**config.mk**
```make
export PLATFORM = asap7
export DESIGN_NAME = vend_controller
export DESIGN_NICKNAME = d
export VERILOG_FILES = /design/src/rtl/vend_pkg.sv /design/src/rtl/vend_pulse_timer.sv /design/src/rtl/vend_controller.sv
export SDC_FILE = /design/constraint.sdc
export NUM_CORES = 1
export LEC_CHECK = 0
export BUFFER_PORTS_ARGS = -buffer_cell BUFx2_ASAP7_75t_R
export CAP_MARGIN = 0
export CORE_ASPECT_RATIO = 1.2
export CORE_MARGIN = 1.5
export CORE_UTILIZATION = 41
export CORNER = BC
export DETAILED_ROUTE_END_ITERATION = 7
export MAX_ROUTING_LAYER = M5
export PLACE_DENSITY = 0.65
export SLEW_MARGIN = 20
export SYNTH_ARGS = -nofsm -noshare
export SYNTH_HDL_FRONTEND = slang
export SYNTH_SLANG_ARGS = --single-unit
```
**constraint.sdc**
```tcl
# times in ps, capacitances in fF
create_clock -name clk -period 420 [get_ports clk]
set_input_delay 126 -clock clk [delete_from_list [all_inputs] [get_ports clk]]
set_output_delay 126 -clock clk [all_outputs]
set_load 0.5 [all_outputs]
```
**src/rtl/vend_pkg.sv**
```systemverilog
// Shared types and constants for the vending transaction controller.
package vend_pkg;

  // Controller states; also exported on the debug port of vend_controller.
  typedef enum logic [1:0] {
    ST_IDLE     = 2'd0,
    ST_DISPENSE = 2'd1,
    ST_CHANGE   = 2'd2
  } vend_state_e;

  // Coin values in cents.
  localparam int COIN_5_VAL  = 5;
  localparam int COIN_10_VAL = 10;
  localparam int COIN_25_VAL = 25;

  // Every change pulse ejects one nickel.
  localparam int CHANGE_VAL = 5;

  // Price table in cents, indexed by item number.
  localparam int NUM_PRICES = 4;
  localparam int ITEM_PRICE [NUM_PRICES] = '{65, 75, 100, 125};

  // Price lookup. An item with no entry in the table gets a price no credit
  // register can reach, so it can never be sold by accident.
  function automatic int item_price(input int idx);
    if (idx < NUM_PRICES) return ITEM_PRICE[idx];
    return 32'h7fff_ffff;
  endfunction

  function automatic int max_int(input int a, input int b);
    return (a > b) ? a : b;
  endfunction

endpackage

```
**src/rtl/vend_pulse_timer.sv**
```systemverilog
// Loadable down-counter. done_o is high during the last cycle of a loaded
// interval (count == 1), so the owner can act on the edge that ends it.
module vend_pulse_timer #(
  parameter int W = 8
) (
  input  logic         clk,
  input  logic         reset_n,
  input  logic         load_i,
  input  logic [W-1:0] load_val_i,
  output logic         done_o
);

  logic [W-1:0] count_q;

  // Load wins over counting; the counter parks at zero once expired.
  always_ff @(posedge clk or negedge reset_n) begin
    if (!reset_n) begin
      count_q <= '0;
    end else if (load_i) begin
      count_q <= load_val_i;
    end else if (count_q != '0) begin
      count_q <= count_q - W'(1);
    end
  end

  assign done_o = (count_q == W'(1));

endmodule

```
**src/rtl/vend_controller.sv**
```systemverilog
// Vending transaction controller: credit accounting, timed dispense strobe
// and spaced nickel change pulses, driven by single-cycle input pulses.
module vend_controller
  import vend_pkg::*;
#(
  parameter int NUM_ITEMS       = 4,
  parameter int CREDIT_W        = 8,
  parameter int MAX_CREDIT      = 200,
  parameter int DISPENSE_CYCLES = 62_500_000,
  parameter int CHANGE_GAP      = 12_500_000
) (
  input  logic                 clk,
  input  logic                 reset_n,
  input  logic                 coin_5,
  input  logic                 coin_10,
  input  logic                 coin_25,
  input  logic [NUM_ITEMS-1:0] sel,
  input  logic                 cancel,
  output logic [CREDIT_W-1:0]  credit,
  output logic [NUM_ITEMS-1:0] dispense,
  output logic                 change_5,
  output logic                 coin_reject,
  output logic                 insufficient,
  output logic                 busy,
  output vend_state_e          state_dbg
);

  localparam int TMR_MAX = max_int(DISPENSE_CYCLES, CHANGE_GAP);
  localparam int TMR_W   = $clog2(TMR_MAX + 1);
  localparam int SUM_W   = CREDIT_W + 1;

  vend_state_e          state_q;
  logic [CREDIT_W-1:0]  credit_q;
  logic [NUM_ITEMS-1:0] dispense_q;
  logic                 change_5_q;
  logic                 coin_reject_q;
  logic                 insufficient_q;
  logic                 busy_q;

  // Decision terms shared by the FSM and the timer load.
  logic [SUM_W-1:0] coin_sum;
  logic [SUM_W-1:0] credit_plus;
  logic             coin_any;
  logic             coin_fits;
  logic             coin_accept;
  logic [31:0]      price_sel;
  logic             sel_valid;
  logic             funded;
  logic             is_idle;
  logic             cancel_act;
  logic             sale_act;
  logic             short_act;
  logic             pay_out;
  logic             tmr_load;
  logic [TMR_W-1:0] tmr_val;
  logic             tmr_done;

  // Coin sum at one bit wider than credit so the ceiling test cannot wrap.
  always_comb begin
    coin_sum    = (coin_5  ? SUM_W'(COIN_5_VAL)  : '0)
                + (coin_10 ? SUM_W'(COIN_10_VAL) : '0)
                + (coin_25 ? SUM_W'(COIN_25_VAL) : '0);
    credit_plus = {1'b0, credit_q} + coin_sum;
    coin_any    = coin_5 | coin_10 | coin_25;
    coin_fits   = (credit_plus <= SUM_W'(MAX_CREDIT));
  end

  // Price of the selected item; only meaningful when sel is one-hot.
  always_comb begin
    price_sel = '0;
    for (int i = 0; i < NUM_ITEMS; i++) begin
      if (sel[i]) price_sel = 32'(item_price(i));
    end
  end

  // Event arbitration in IDLE: cancel > valid selection > coins.
  always_comb begin
    is_idle     = (state_q == ST_IDLE);
    sel_valid   = $onehot(sel);
    funded      = (32'(credit_q) >= price_sel);
    cancel_act  = is_idle && cancel && (credit_q != '0);
    sale_act    = is_idle && !cancel_act && sel_valid && funded;
    short_act   = is_idle && !cancel_act && sel_valid && !funded;
    coin_accept = is_idle && !cancel_act && !sale_act && coin_any && coin_fits;
    // A change pulse is issued on this edge: refund start, dispense ending
    // with credit left, or the gap between nickels running out.
    pay_out     = cancel_act
               || ((state_q == ST_DISPENSE) && tmr_done && (credit_q != '0))
               || ((state_q == ST_CHANGE)   && tmr_done && (credit_q != '0));
    tmr_load    = sale_act || pay_out;
    tmr_val     = sale_act ? TMR_W'(DISPENSE_CYCLES) : TMR_W'(CHANGE_GAP);
  end

  vend_pulse_timer #(
    .W (TMR_W)
  ) u_timer (
    .clk        (clk),
    .reset_n    (reset_n),
    .load_i     (tmr_load),
    .load_val_i (tmr_val),
    .done_o     (tmr_done)
  );

  // Main FSM with every output registered alongside the state.
  always_ff @(posedge clk or negedge reset_n) begin
    if (!reset_n) begin
      state_q        <= ST_IDLE;
      credit_q       <= '0;
      dispense_q     <= '0;
      change_5_q     <= 1'b0;
      coin_reject_q  <= 1'b0;
      insufficient_q <= 1'b0;
      busy_q         <= 1'b0;
    end else begin
      change_5_q     <= 1'b0;
      coin_reject_q  <= coin_any && !coin_accept;
      insufficient_q <= short_act;
      case (state_q)
        ST_IDLE: begin
          if (cancel_act) begin
            state_q    <= ST_CHANGE;
            busy_q     <= 1'b1;
            change_5_q <= 1'b1;
            credit_q   <= credit_q - CREDIT_W'(CHANGE_VAL);
          end else if (sale_act) begin
            state_q    <= ST_DISPENSE;
            busy_q     <= 1'b1;
            dispense_q <= sel;
            credit_q   <= credit_q - CREDIT_W'(price_sel);
          end else if (coin_accept) begin
            credit_q   <= credit_plus[CREDIT_W-1:0];
          end
        end
        ST_DISPENSE: begin
          if (tmr_done) begin
            dispense_q <= '0;
            if (credit_q != '0) begin
              state_q    <= ST_CHANGE;
              change_5_q <= 1'b1;
              credit_q   <= credit_q - CREDIT_W'(CHANGE_VAL);
            end else begin
              state_q    <= ST_IDLE;
              busy_q     <= 1'b0;
            end
          end
        end
        ST_CHANGE: begin
          // Credit is a multiple of 5, so checking for zero before each
          // decrement is enough to rule out underflow.
          if (credit_q == '0) begin
            state_q <= ST_IDLE;
            busy_q  <= 1'b0;
          end else if (tmr_done) begin
            change_5_q <= 1'b1;
            credit_q   <= credit_q - CREDIT_W'(CHANGE_VAL);
          end
        end
        default: begin
          state_q    <= ST_IDLE;
          busy_q     <= 1'b0;
          dispense_q <= '0;
        end
      endcase
    end
  end

  assign credit       = credit_q;
  assign dispense     = dispense_q;
  assign change_5     = change_5_q;
  assign coin_reject  = coin_reject_q;
  assign insufficient = insufficient_q;
  assign busy         = busy_q;
  assign state_dbg    = state_q;

endmodule

```
* Word-level counts from Yosys, hierarchy flattened
Cells that the tools add are included.
Word-level totals: register bits after elaboration 44, input port bits 10, output and inout bits 18, word-level logic and storage cells 107
Cells by class: $add $sub $neg 9, $lt $le $gt $ge 2, eq/ne operators 14, muxes and demuxes 40, bitwise logic cells 3, reduce and logical (&&, ||, !) cells 31
Operator list (number):
- 2-to-1 mux 32 bit | 3
- 2-to-1 mux 26 bit | 3
- 2-to-1 mux 8 bit | 7
- >= comparator 8 x 32 -> 1 bit | 1
- equality test 26 x 1 -> 1 bit (second input constant) | 1
- nonzero test 26 bit | 1
- subtractor 26 x 1 -> 26 bit (second input constant) | 1
- case mux 8 bit (3 select lines) | 1
- 2-to-1 mux 4 bit | 4
- logical AND 1 bit | 14
- inequality test 2 bit (second input constant) | 6
- case mux 4 bit (3 select lines) | 1
- 2-to-1 mux 1 bit | 10
- 2-to-1 mux 2 bit | 5
- adder 8 x 6 -> 9 bit | 1
- <= comparator 9 x 8 -> 1 bit (second input constant) | 1
- zero test 8 bit | 1
- AND reduction 4 bit | 2
- nonzero test 8 bit | 1
- subtractor 8 x 3 -> 8 bit (second input constant) | 1
- subtractor 8 bit | 1
- 2-to-1 mux 7 bit | 1
- adder 5 x 5 -> 6 bit | 1
- case mux 1 bit (3 select lines) | 2
- other kinds (21) | 29

* Longest topological paths before layout
Gate-level depths: netlist of the first run.
depth in word-level cells 15, depth in mapped cells 13

* By module
From an unflattened synthesis of the first run, not the netlist that was laid out.
Unflattened totals: cells, all modules 456, area, all modules 59.297 um2
By module, submodules not included:
- vend_controller | instances 1, cells an instance 260, area an instance 32.076 um2, seq. area each 6.823 um2
- vend_pulse_timer | instances 1, cells an instance 196, area an instance 27.221 um2, seq. area each 9.856 um2

* Worst setup path after synthesis of the first run
No wires, ideal clock.
path kind input port to flip-flop, start in coin_25, end reg credit_q[0], in the netlist credit[0], library setup time 14.8 ps, data arrival time 427.0 ps, path slack -21.8 ps, cell stages on the path 12, path buffers 0, cells stage by stage INVx1 > FAx1 > AND2x2 > FAx1 > FAx1 > XOR2x2 > XNOR2x2 > OA211x2 > OA211x2 > OAI21x1 > AO221x2 > OA211x2
On the way: word-level cells in the longest chain between the ends 7, elaborated cells on any way between the ends 13
Ends and longest elaborated chain:
- from (decl) | RTL line vend_controller.sv:16 | input logic coin_25,
- 2-to-1 mux 5 bit | RTL line vend_controller.sv:62 | + (coin_25 ? SUM_W'(COIN_25_VAL) : '0);
- adder 5 x 5 -> 6 bit | RTL line vend_controller.sv:62
- adder 8 x 6 -> 9 bit | RTL line vend_controller.sv:63 | credit_plus = {1'b0, credit_q} + coin_sum;
- <= comparator 9 x 8 -> 1 bit or 2-to-1 mux 8 bit (tied branches) | RTL line vend_controller.sv:65, vend_controller.sv:130
- logical AND 1 bit or 2-to-1 mux 8 bit (tied branches) | RTL line vend_controller.sv:84, vend_controller.sv:125
- inequality test 4 x 2 -> 1 bit (no line) or 2-to-1 mux 8 bit (tied branches)
- AND reduction 6 bit (no line) or case mux 8 bit (3 select lines) (tied branches)
- to (signal assigned) | RTL line vend_controller.sv:124 | credit_q <= credit_q - CREDIT_W'(CHANGE_VAL);
- to (signal assigned) | RTL line vend_controller.sv:129 | credit_q <= credit_q - CREDIT_W'(price_sel);
- to (signal assigned) | RTL line vend_controller.sv:131 | credit_q <= credit_plus[CREDIT_W-1:0];
- to (decl) | RTL line vend_controller.sv:33 | logic [CREDIT_W-1:0] credit_q;
Several ways; a longest one is shown, not always the timed one. The select of a mux whose other input is x is not followed. A chain may end at the register's enable or synchronous reset.

* Final worst setup path of the first run
Same ends and word-level chain as after synthesis.

==> impl_results.md, run 1 <==
* Outcome: finished clean
* HP Class: flop to flop
* Sequential share of the synthesized area at between 30% and 40%
* DR vias at between 3,000 and 4,000
* Later-pin clock latency in the skew report at 43 ps
* Clock sinks at 44
* M2 Routed Length at approximately 410 um
* R2R depth at 11
* Worst path depth at 13
* Xor/xnor share of the synthesized area at about an eighth
* Most frequent cells in the layout: 44 x DFFASRHQNx1, 44 x TIEHIx1, 36 x XNOR2x2
* Post-DP HPWL at 852.7 um
* Clock transition at path regs at ~19 ps
* Final setup fails at 0
* WL M3 at 602 um
* F_max at around 2400 MHz
* Register share of total power at 27.8%
* Skew final at approximately 2.7 ps
* RSZ-0062 raised after global routing: no
* Crit end category: flop
* Area Overhead vs Synth at 13.49%
* Post-layout min period at ~410 ps
* Worst Tran Pin Value at 148.8 ps
* Cell chain of the critical path: BUFx2 -> CKINVDCx8 -> FAx1 -> AND2x2 -> FAx1 -> FAx1 -> XOR2x2 -> XNOR2x2 -> OA211x2 -> OA211x2 -> OAI21x1 -> AO221x2 -> OA211x2
* Final nets at between 400 and 500
* Pwr Density at 17,210 nW/um2
* Worst setup SP type: input port
* Mean Syn Cell Area at around 0.14 um2
* CP Max Fanout at 9
* Vias/cell at 7.014
* Die area at approximately 210 um2
* Wire length per cell at about 2.0 um
* Max stage delay cell, worst path: XOR2x2
* Gate Count Post-Synth at between 300 and 400
* Hold Path Depth at 2
* Final ANT Viol Nets at 0
* # DRC at 0
* Worst Path Required at 449 ps
* Net Sw Frac at between 30 and 40%
* Leakage at ~0.035 uW
* Pin count of the biggest net entering global routing at 45
* Max Cap Violations at 0
* Combinational share of power at roughly 63%
* # resized after CTS at 0
* Initial core utilization at a little over two fifths
* Maximum VDD drop at approximately 4800 uV
* Root Buffer: BUFx4
* Critical path type: input port to flop
* Rows at 45
* Vias in the first global route at roughly 3,600
* Routed wl M4 at 62 um
* Hold Slack at between 40 and 50 ps
* Gp weighted congestion at about 0.56
* Wire length of the first global-routing pass at approximately 1.8 mm
* Post-synthesis compound-gate area fraction at about a quarter
* Simple-gate share of the synthesized area at a little under a quarter
* CTS Buffer Depth at 2
* Drt first pass iters at 4
* Period utilization at a little over nine tenths
* Fin util at 48.14%
* Detailed Route Iter0 Violations at around 130
* CTS Buf Count at 5
* Final WL at between 1 and 1.5 mm
* Grt total ovfl at 0
* Ys async rst share at 100.0%
* Max incr delay on CP at roughly 34 ps
* Relative slew slack at 53.49%
* Crit path DAT at approximately 440 ps
* Syn Std Cell Area at 53.71 um2
* H-tree levels at 2
* Die width at 13.45 um
* CTS tree: done
* CP bufs+invs at 2
* Top FF cell, synth: DFFASRHQNx1
* Clock network fraction of total power at about 9.0%
* Yosys warning count at 1
* Post-synthesis register bit count at 44
* Tot GR Track Use at under 10%
* I/O Pins at 28
* Internal power at ~640 uW
* I/O Buffers at 27
* Endpoints failing hold at 0
* Synthesized-area fraction occupied by adder cells at 2.633%
* Psw at ~410 uW
* Netlist cell types at between 40 and 50
* DIE HEIGHT at about 16 um
* Diode count at 0
* Core footprint at 126.6 um2
* Setup WS pre-CTS at -35.22 ps
* Max-slew violations at 0
* Worst Setup Slack, final at 6.822 ps
* Largest family of logic cells by synthesized area: compound AO/OA/AOI/OAI gates
* CTS hold repair buffers at 0
* Post-CTS Setup Repair Bufs at 0
* Family with the most delay on the worst path: compound AO/OA/AOI/OAI gates
* Proportion of layout cells with a drive suffix above 1 at around two fifths
-- metal layers --
layer | vias to the layer above | part of all wire (%) | GRT usage [%]
M6 | 0 | 0 | -
M7 | - | 0 | -
M2 | 2192 | 37 | 13.51
M3 | 194 | 55 | 14.31
M1 | 1479 | - | -
M5 | 0 | 2.8 | 1.720
M4 | 28 | 5.6 | 1.252
-- worst min-delay path, stage by stage, from the launching register on --
cell and delay (ps):
DFFASRHQNx1 40, INVx1 8, AO21x1 15
-- layout make-up --
| class | instances | area [um2] |
|---|---|---|
| fill | 663 | 65.67 |
| tap | 90 | 2.624 |
| tie | 44 | 1.925 |
| inverter | 38 | 2.114 |
| multi-input combinational | 284 | 33.07 |
| clock buffer | 8 | 0.8311 |
| sequential | 44 | 16.68 |
| timing repair buffer | 47 | 3.718 |
-- metrics by stage --
| stage | std cells | area (um2) | total power [uW] | TNS [ps] |
|---|---|---|---|---|
| floorplan | 430 | 55.97 | 845.7 | -18.99 |
| global placement | 547 | 60.13 | 949.8 | -172.8 |
| detailed placement | 547 | 60.13 | 955.1 | -240.3 |
| CTS | 555 | 60.96 | 1049 | 0 |
| global route | 555 | 60.96 | 1083 | 0 |
| finish | 555 | 60.96 | 1049 | 0 |
-- kinds of logic after synthesis --
kind of cell | count (synthesis)
DFF | 44
xor gates and xnor gates | 39
other | 1
AOI/OAI and AO/OA | 105
buffers and inverters | 58
and+or+nand+nor | 132
adders and majority gates | 8
-- path summary, 6_finish.rpt --
| kind | endpoint | slack, ps | from |
|---|---|---|---|
| min in group asynchronous | u_timer.count_q[3] | 108 | reset_n |
| max reg2reg | credit[0] | 61 | credit[0] |
| max in group asynchronous | u_timer.count_q[17] | 281 | reset_n |
| min reg2reg | dispense[2] | 49 | dispense[2] |
| min | dispense[2] | 49 | dispense[2] |
| max | credit[0] | 7 | coin_25 |
-- registers in the layout (all words and copies together) (netlist names) --
| signal | cells |
|---|---|
| state_dbg | 2 |
| coin_reject | 1 |
| credit | 8 |
| change_5 | 1 |
| insufficient | 1 |
| dispense | 4 |
| busy | 1 |
| u_timer.count_q | 26 |
-- cells in the mapped netlist (3+ instances only) --
library cell  instances  share of area (%)
BUFx8                 4                1.3
XOR2x2                3               0.90
AND4x1               16                3.0
BUFx2                 8                1.1
OR4x1                 5               0.95
OAI21x1               8                1.7
XNOR2x2              36                 11
BUFx6f                3               0.81
AOI21x1               5                1.1
NOR2x1               13                2.1
OA21x2               15                2.9
AND3x1               19                3.1
AO211x2               4                1.7
DFFASRHQNx1          44                 31
INVx2                 5               0.54
AO22x1                5                1.2
AO221x2              10                3.0
NAND2x1              15                2.4
OR3x1                11                1.8
AOI22x1               4                1.1
AND2x2               31                5.0
AOI211x1              4                1.3
AO221x1               5                1.4
INVx1                33                2.7
FAx1                  5                1.9
OR2x2                 6               0.98
AND5x1                7                1.5
OR3x4                 4               0.98
OA211x2               8                1.7
AO21x1               30                4.9
MAJx2                 3               0.73
BUFx3                 4               0.65
-- power groups by stage --
stage	registers (uW)	logic (uW)	clock network, uW
floorplan	275	571	0
global placement	295	655	0
detailed placement	295	660	0
CTS	291	661	96.0
global route	295	688	99.6
finish	291	663	94.5
(Power assumes the default switching activity.)
==> run 2: changes to the inputs <==
--- a/config.mk
+++ b/config.mk
@@ -13,7 +13,7 @@
 export CORNER = BC
 export DETAILED_ROUTE_END_ITERATION = 7
 export MAX_ROUTING_LAYER = M5
-export PLACE_DENSITY = 0.65
+export PLACE_DENSITY = 0.63
 export SLEW_MARGIN = 20
 export SYNTH_ARGS = -nofsm -noshare
 export SYNTH_HDL_FRONTEND = slang
==> constraint.sdc (replaced) <==
# times in ps, capacitances in fF
create_clock -name clk -period 410 [get_ports clk]
set_input_delay 123 -clock clk [delete_from_list [all_inputs] [get_ports clk]]
set_output_delay 123 -clock clk [all_outputs]
set_load 0.5 [all_outputs]
==> impl_results.md, run 2 (synthesized netlist as in run 1, its figures left out) <==
* Skew final at 2.590 ps (-0.1166 ps)
* Final ANT Viol Nets at 0 (unchanged)
* Diode count at 0 (unchanged)
* Worst Path Required at 440 ps (-9 ps)
* Pwr Density at 18,180 nW/um2 (+5.6%)
* Internal power at 688.4 uW (+8.2%)
* Die width at 13.45 um (unchanged)
* Max Cap Violations at 0 (unchanged)
* Non-Filler Instances at 559 (+0.72%)
* Most frequent cells in the layout: 44 x DFFASRHQNx1, 44 x TIEHIx1, 36 x XNOR2x2
* Maximum VDD drop at 5389 uV (+11%)
* Cell chain of the critical path: BUFx2 -> CKINVDCx8 -> FAx1 -> AND2x2 -> FAx1 -> FAx1 -> XOR2x2 -> XNOR2x2 -> OA211x2 -> OA211x2 -> OAI21x1 -> AO221x2 -> OA211x2
* Post-layout min period at between 400 and 500 ps
* CTS hold repair buffers at 0 (unchanged)
* Hold Slack at 47.98 ps (-0.6231 ps)
* RSZ-0062 raised after global routing: no
* Leakage at 0.03588 uW (+2.1%)
* Final WL at 1.112 mm (+1.0%)
* Max reg flops at 26 (unchanged)
* Initial core utilization at 42.42% (unchanged)
* Clock transition at path regs at 19 ps (about the same)
* Largest Register: u_timer.count_q
* F_max at around 2500 MHz
* Register share of total power at 27.3% (-0.5 points)
* Family with the most delay on the worst path: compound AO/OA/AOI/OAI gates
* Final nets at 483 (+0.84%)
* Outcome: finished clean
* Core footprint at 126.6 um2 (unchanged)
* Worst setup SP type: input port
* CTS tree: done
* CP bufs+invs at 2 (unchanged)
* Net Sw Frac at 38.58% (-0.78 points)
* Dpl cells at 549 (+0.37%)
* HP Class: flop to flop
* Combinational share of power at 61.6% (-1.6 points)
* Max stage delay cell, worst path: OA211x2
* R2R depth at 11 (unchanged)
* Crit path DAT at 432 ps (-10 ps)
* Vias/cell at 7.004 (-0.15%)
* # DRC at 0 (unchanged)
* Later-pin clock latency in the skew report at 43 ps (about the same)
* I/O Buffers at 27 (unchanged)
* Period utilization at a little over nine tenths
* Area Overhead vs Synth at 14.79%
* Hold Path Depth at 2 (unchanged)
* Max incr delay on CP at 33 ps (about the same)
* Proportion of layout cells with a drive suffix above 1 at 41.15% (+0.29 points)
* CP Max Fanout at 5 (-4)
* Rows at 45 (unchanged)
* CTS Buffer Depth at 2 (unchanged)
* Relative slew slack at 55.67% (+2.2 points)
* Clock sinks at 44 (unchanged)
* Pin count of the biggest net entering global routing at 45 (unchanged)
* Setup TNS at 0 ps (unchanged)
* Grt total ovfl at 0 (unchanged)
* Worst path depth at 13 (unchanged)
* Clock network fraction of total power at 11.1% (+2.1 points)
* Worst Tran Pin Value at 141.8 ps (-6.997 ps)
* Wire length per cell at 1.989 um (+0.28%)
* I/O Pins at 28 (unchanged)
* Wire length of the first global-routing pass at 1.782 mm (+0.39%)
* H-tree levels at 2 (unchanged)
* Critical path type: input port to flop
* Root Buffer: BUFx4
* Detailed Route Iter0 Violations at 77 (-42%)
* DIE HEIGHT at 15.54 um (unchanged)
* Tot GR Track Use at 8.413% (+0.071 points)
* Crit end category: flop
* Post-DP HPWL at 867.5 um (+1.7%)
* CTS Buf Count at 5 (unchanged)
* Die area at 209.0 um2 (unchanged)
* Drt first pass iters at 4 (unchanged)
* DR vias at 3,915 (+0.57%)
* Max-slew violations at 0 (unchanged)
* Final setup fails at 0 (unchanged)
* Psw at 432.5 uW (+4.7%)
* Gp weighted congestion at 0.5533 (-1.8%)
* # fillers at 675 (+1.8%)
* Vias in the first global route at 3,631 (+1.3%)
* Endpoints failing hold at 0 (unchanged)
run 2: cell count changes in the layout (fill, tap and decap cells not counted):
cell / change
OAI21x1: +1
BUFx3: +3
BUFx2: -2
BUFx12: +2
run 2: path summary, 6_finish.rpt:
| check | from | endpoint | slack (ps) |
|---|---|---|---|
| max reg2reg | credit[1] | credit[0] | 57 |
| min reg2reg | dispense[3] | dispense[3] | 48 |
| min | dispense[3] | dispense[3] | 48 |
| max | coin_25 | credit[0] | 8 |
| max in group asynchronous | reset_n | state_dbg[0] | 277 |
| min in group asynchronous | reset_n | u_timer.count_q[4] | 107 |
run 2: layout make-up:
cell class	instances	area (um2)	area share (%)
clock buffer	8	1.152	1.868
inverter	38	2.114	3.429
multi-input combinational	285	33.18	53.82
sequential	44	16.68	27.05
tap	90	2.624	4.256
tie	44	1.925	3.121
timing repair buffer	50	3.980	6.455
run 2: timing repair:
| item | 4_1_cts | 5_1_grt |
|---|---|---|
| hold endpoints to repair | 0 | 0 |
| gates resized for setup | 0 | 0 |
| setup buffers | 0 | 1 |
| endpoints found under the setup margin | 0 | 2 |
run 2: metal layers:
| metal | vias to the layer above | track usage, % | routed length (um) |
|---|---|---|---|
| M3 | 186 | 14.78 | 616 |
| M6 | 0 | - | 0 |
| M7 | - | - | 0 |
| M4 | 31 | 0.8918 | 51 |
| M2 | 2209 | 13.51 | 411 |
| M1 | 1489 | - | - |
| M5 | 0 | 1.778 | 33 |
run 2: power groups by stage:
stage                     registers (uW)  clock network (uW)  logic, uW
after floorplan                      282                   0        585
after global placement               310                   0        672
after detailed placement             309                   0        677
after CTS                            306                 126        678
after global routing                 310                 132        718
final                                306                 124        691
run 2: worst min-delay path, stage by stage (launching register included):
cell and delay [ps]:
DFFASRHQNx1 39, INVx1 7, AO21x1 15
run 2: metrics by stage:
| stage | cell area, um2 | utilization [%] | total power, uW | setup WS, ps |
|---|---|---|---|---|
| 3_3_place_gp | 60.30 | 47.62 | 981.5 | -36.66 |
| 3_5_place_dp | 60.30 | 47.62 | 986.3 | -42.44 |
| 5_1_grt | 61.66 | 48.69 | 1161 | 2.141 |
| 4_1_cts | 61.45 | 48.53 | 1109 | 3.084 |
| 2_1_floorplan | 55.97 | - | 866.5 | -17.92 |
| 6_report | 61.66 | 48.69 | 1121 | 7.913 |
==> run 3: changes to the inputs <==
--- a/config.mk
+++ b/config.mk
@@ -14,6 +14,7 @@
 export DETAILED_ROUTE_END_ITERATION = 7
 export MAX_ROUTING_LAYER = M5
 export PLACE_DENSITY = 0.63
+export REMOVE_ABC_BUFFERS = 1
 export SLEW_MARGIN = 20
 export SYNTH_ARGS = -nofsm -noshare
 export SYNTH_HDL_FRONTEND = slang
==> impl_results.md, run 3 (synthesized netlist as in run 1, its figures left out) <==
* Final setup fails at 0 (unchanged)
* Vias in the first global route at 3,646 (+0.41%)
* Hold Path End: dispense[3]
* Period utilization at 98.30% (+0.23 points)
* Core footprint at 126.6 um2 (unchanged)
* Skew final at 2.744 ps (+0.1543 ps)
* CP Max Fanout at 8 (+3)
* # DRC at 0 (unchanged)
* HP Class: flop to flop
* Pwr Density at 18,270 nW/um2 (+0.50%)
* Worst setup SP type: input port
* Endpoints failing hold at 0 (unchanged)
* Post-layout min period at 403.0 ps (+0.9329 ps)
* Post-route cell area at 61.27 um2 (-0.64%)
* M3 GRT Util at 14.24% (-0.54 points)
* Crit end category: flop
* Vias/cell at 6.845 (-2.3%)
* Hold Path Depth at 2 (unchanged)
* Family with the most delay on the worst path: compound AO/OA/AOI/OAI gates
* Max reg flops at 26 (unchanged)
* Final WL at 1.083 mm (-2.6%)
* Flop2flop setup slack at 60 ps (+3 ps)
* Gp weighted congestion at 0.5448 (-1.5%)
* R2R depth at 11 (unchanged)
* I/O Buffers at 27 (unchanged)
* Tot GR Track Use at 8.247% (-0.17 points)
* Area Overhead vs Synth at 14.06%
* Pin count of the biggest net entering global routing at 45 (unchanged)
* Later-pin clock latency in the skew report at 43 ps (about the same)
* Worst hold start: dispense[3]
* CTS tree: done
* Root Buffer: BUFx4
* Detailed Route Iter0 Violations at 75 (-2.6%)
* Outcome: finished clean
* Crit path DAT at 442 ps (+10 ps)
* RR Endpoint: credit[0]
* CTS Buf Count at 5 (unchanged)
* Max stage delay cell, worst path: OA211x2
* CP bufs+invs at 2 (unchanged)
* Die width at 13.45 um (unchanged)
* Worst R2R Start: credit[1]
* Most frequent cells in the layout: 44 x DFFASRHQNx1, 44 x TIEHIx1, 36 x XNOR2x2
* CTS Buffer Depth at 2 (unchanged)
* Clock sinks at 44 (unchanged)
* M2 usage at 13.62% (+0.11 points)
* Setup WS pre-CTS at -43.20 ps (-0.7550 ps)
* # fillers at 672 (-0.44%)
* Post-DP HPWL at 846.6 um (-2.4%)
* Top Usage Layer GRT: M3
* Grt total ovfl at 0 (unchanged)
* Final nets at 484 (+0.21%)
* Leakage at 0.03557 uW (-0.86%)
* Max-slew violations at 0 (unchanged)
* Relative slew slack at 54.40% (-1.3 points)
* F_max at 2481 MHz (-0.23%)
* Die area at 209.0 um2 (unchanged)
* Clock transition at path regs at 20 ps (about the same)
* Worst Path Required at 449 ps (+9 ps)
* Max Cap Violations at 0 (unchanged)
* M4 Usage GRT at 1.063% (+0.17 points)
* Critical path type: input port to flop
* Diode count at 0 (unchanged)
* Wire length per cell at 1.934 um (-2.8%)
* Fin util at 48.38% (-0.31 points)
* Cell chain of the critical path: BUFx2 -> INVx1 -> FAx1 -> AND2x2 -> FAx1 -> FAx1 -> XOR2x2 -> XNOR2x2 -> OA211x2 -> OA211x2 -> OAI21x1 -> AOI21x1 -> OA211x2
* Largest Register: u_timer.count_q
* Drt first pass iters at 4 (unchanged)
* Final ANT Viol Nets at 0 (unchanged)
* Post-DP Area at 59.92 um2 (-0.63%)
* Worst Setup Slack, final at 6.980 ps (-0.9329 ps)
* Maximum VDD drop at 6038 uV (+12%)
* Proportion of layout cells with a drive suffix above 1 at 41.06% (-0.088 points)
* Max incr delay on CP at 32 ps (about the same)
* Initial core utilization at 42.42% (unchanged)
* DIE HEIGHT at 15.54 um (unchanged)
* I/O Pins at 28 (unchanged)
* Worst Tran Pin Value at 145.9 ps (+4.072 ps)
* Wire length of the first global-routing pass at 1.760 mm (-1.2%)
* DR vias at 3,833 (-2.1%)
* Rows at 45 (unchanged)
* RSZ-0062 raised after global routing: no
* H-tree levels at 2 (unchanged)
-- run 3: worst max-delay path by stage --
stage	from	endpoint	slack [ps]	depth (start not counted)
after floorplan	coin_25	credit[0]	-31	12
after global placement	coin_25	credit[0]	-37	13
after detailed placement	coin_25	credit[0]	-43	13
after CTS	coin_25	credit[0]	3	13
after global routing	coin_25	credit[0]	1	13
final	coin_25	credit[0]	7	13
-- run 3: metal layers --
metal / vias up / wire length [um]
M5: 0 / 23
M6: 0 / 0
M1: 1489 / -
M2: 2163 / 417
M4: 29 / 44
M3: 152 / 597
M7: - / 0
-- run 3: tightest hold or removal path: cells and delay by family (launching register included) --
| kind | cells | cell delay, ps |
|---|---|---|
| compound gates | 1 | 15 |
| buf+inv | 1 | 7 |
| flops | 1 | 40 |
-- run 3: layout make-up --
cell class	count	area [um2]	area share (%)
clock buffers	7	0.9769	1.594
clock inverters	1	0.1021	0.1666
inverters	38	1.735	2.832
multi-input cells	284	33.07	53.97
flip-flops and latches	44	16.68	27.23
well taps	90	2.624	4.284
tie cells	44	1.925	3.141
repair buffers	52	4.155	6.782
-- run 3: repair_timing --
action                                  CTS  global route
gates resized for setup                   0             0
hold buffers                              0             0
setup buffers                             0             3
hold endpoints to repair                  0             0
endpoints found under the setup margin    0             8
-- run 3: power by group --
group,internal [uW],total (uW),switching (uW)
logic,399,694,295
clock network,64.1,119,54.6
registers,226,307,80.7
total,689,1120,430
-- run 3: stage by stage --
| step | TNS [ps] | instances | total power [uW] | hold slack (ps) |
|---|---|---|---|---|
| 6_report | 0 | 560 | 1119 | 48.14 |
| 3_3_place_gp | -275.0 | 549 | 985.8 | 48.06 |
| 4_1_cts | 0 | 557 | 1106 | 48.41 |
| 5_1_grt | 0 | 560 | 1158 | 49.76 |
| 2_1_floorplan | -214.7 | 410 | 831.7 | 46.68 |
| 3_5_place_dp | -323.3 | 549 | 987.8 | 47.88 |
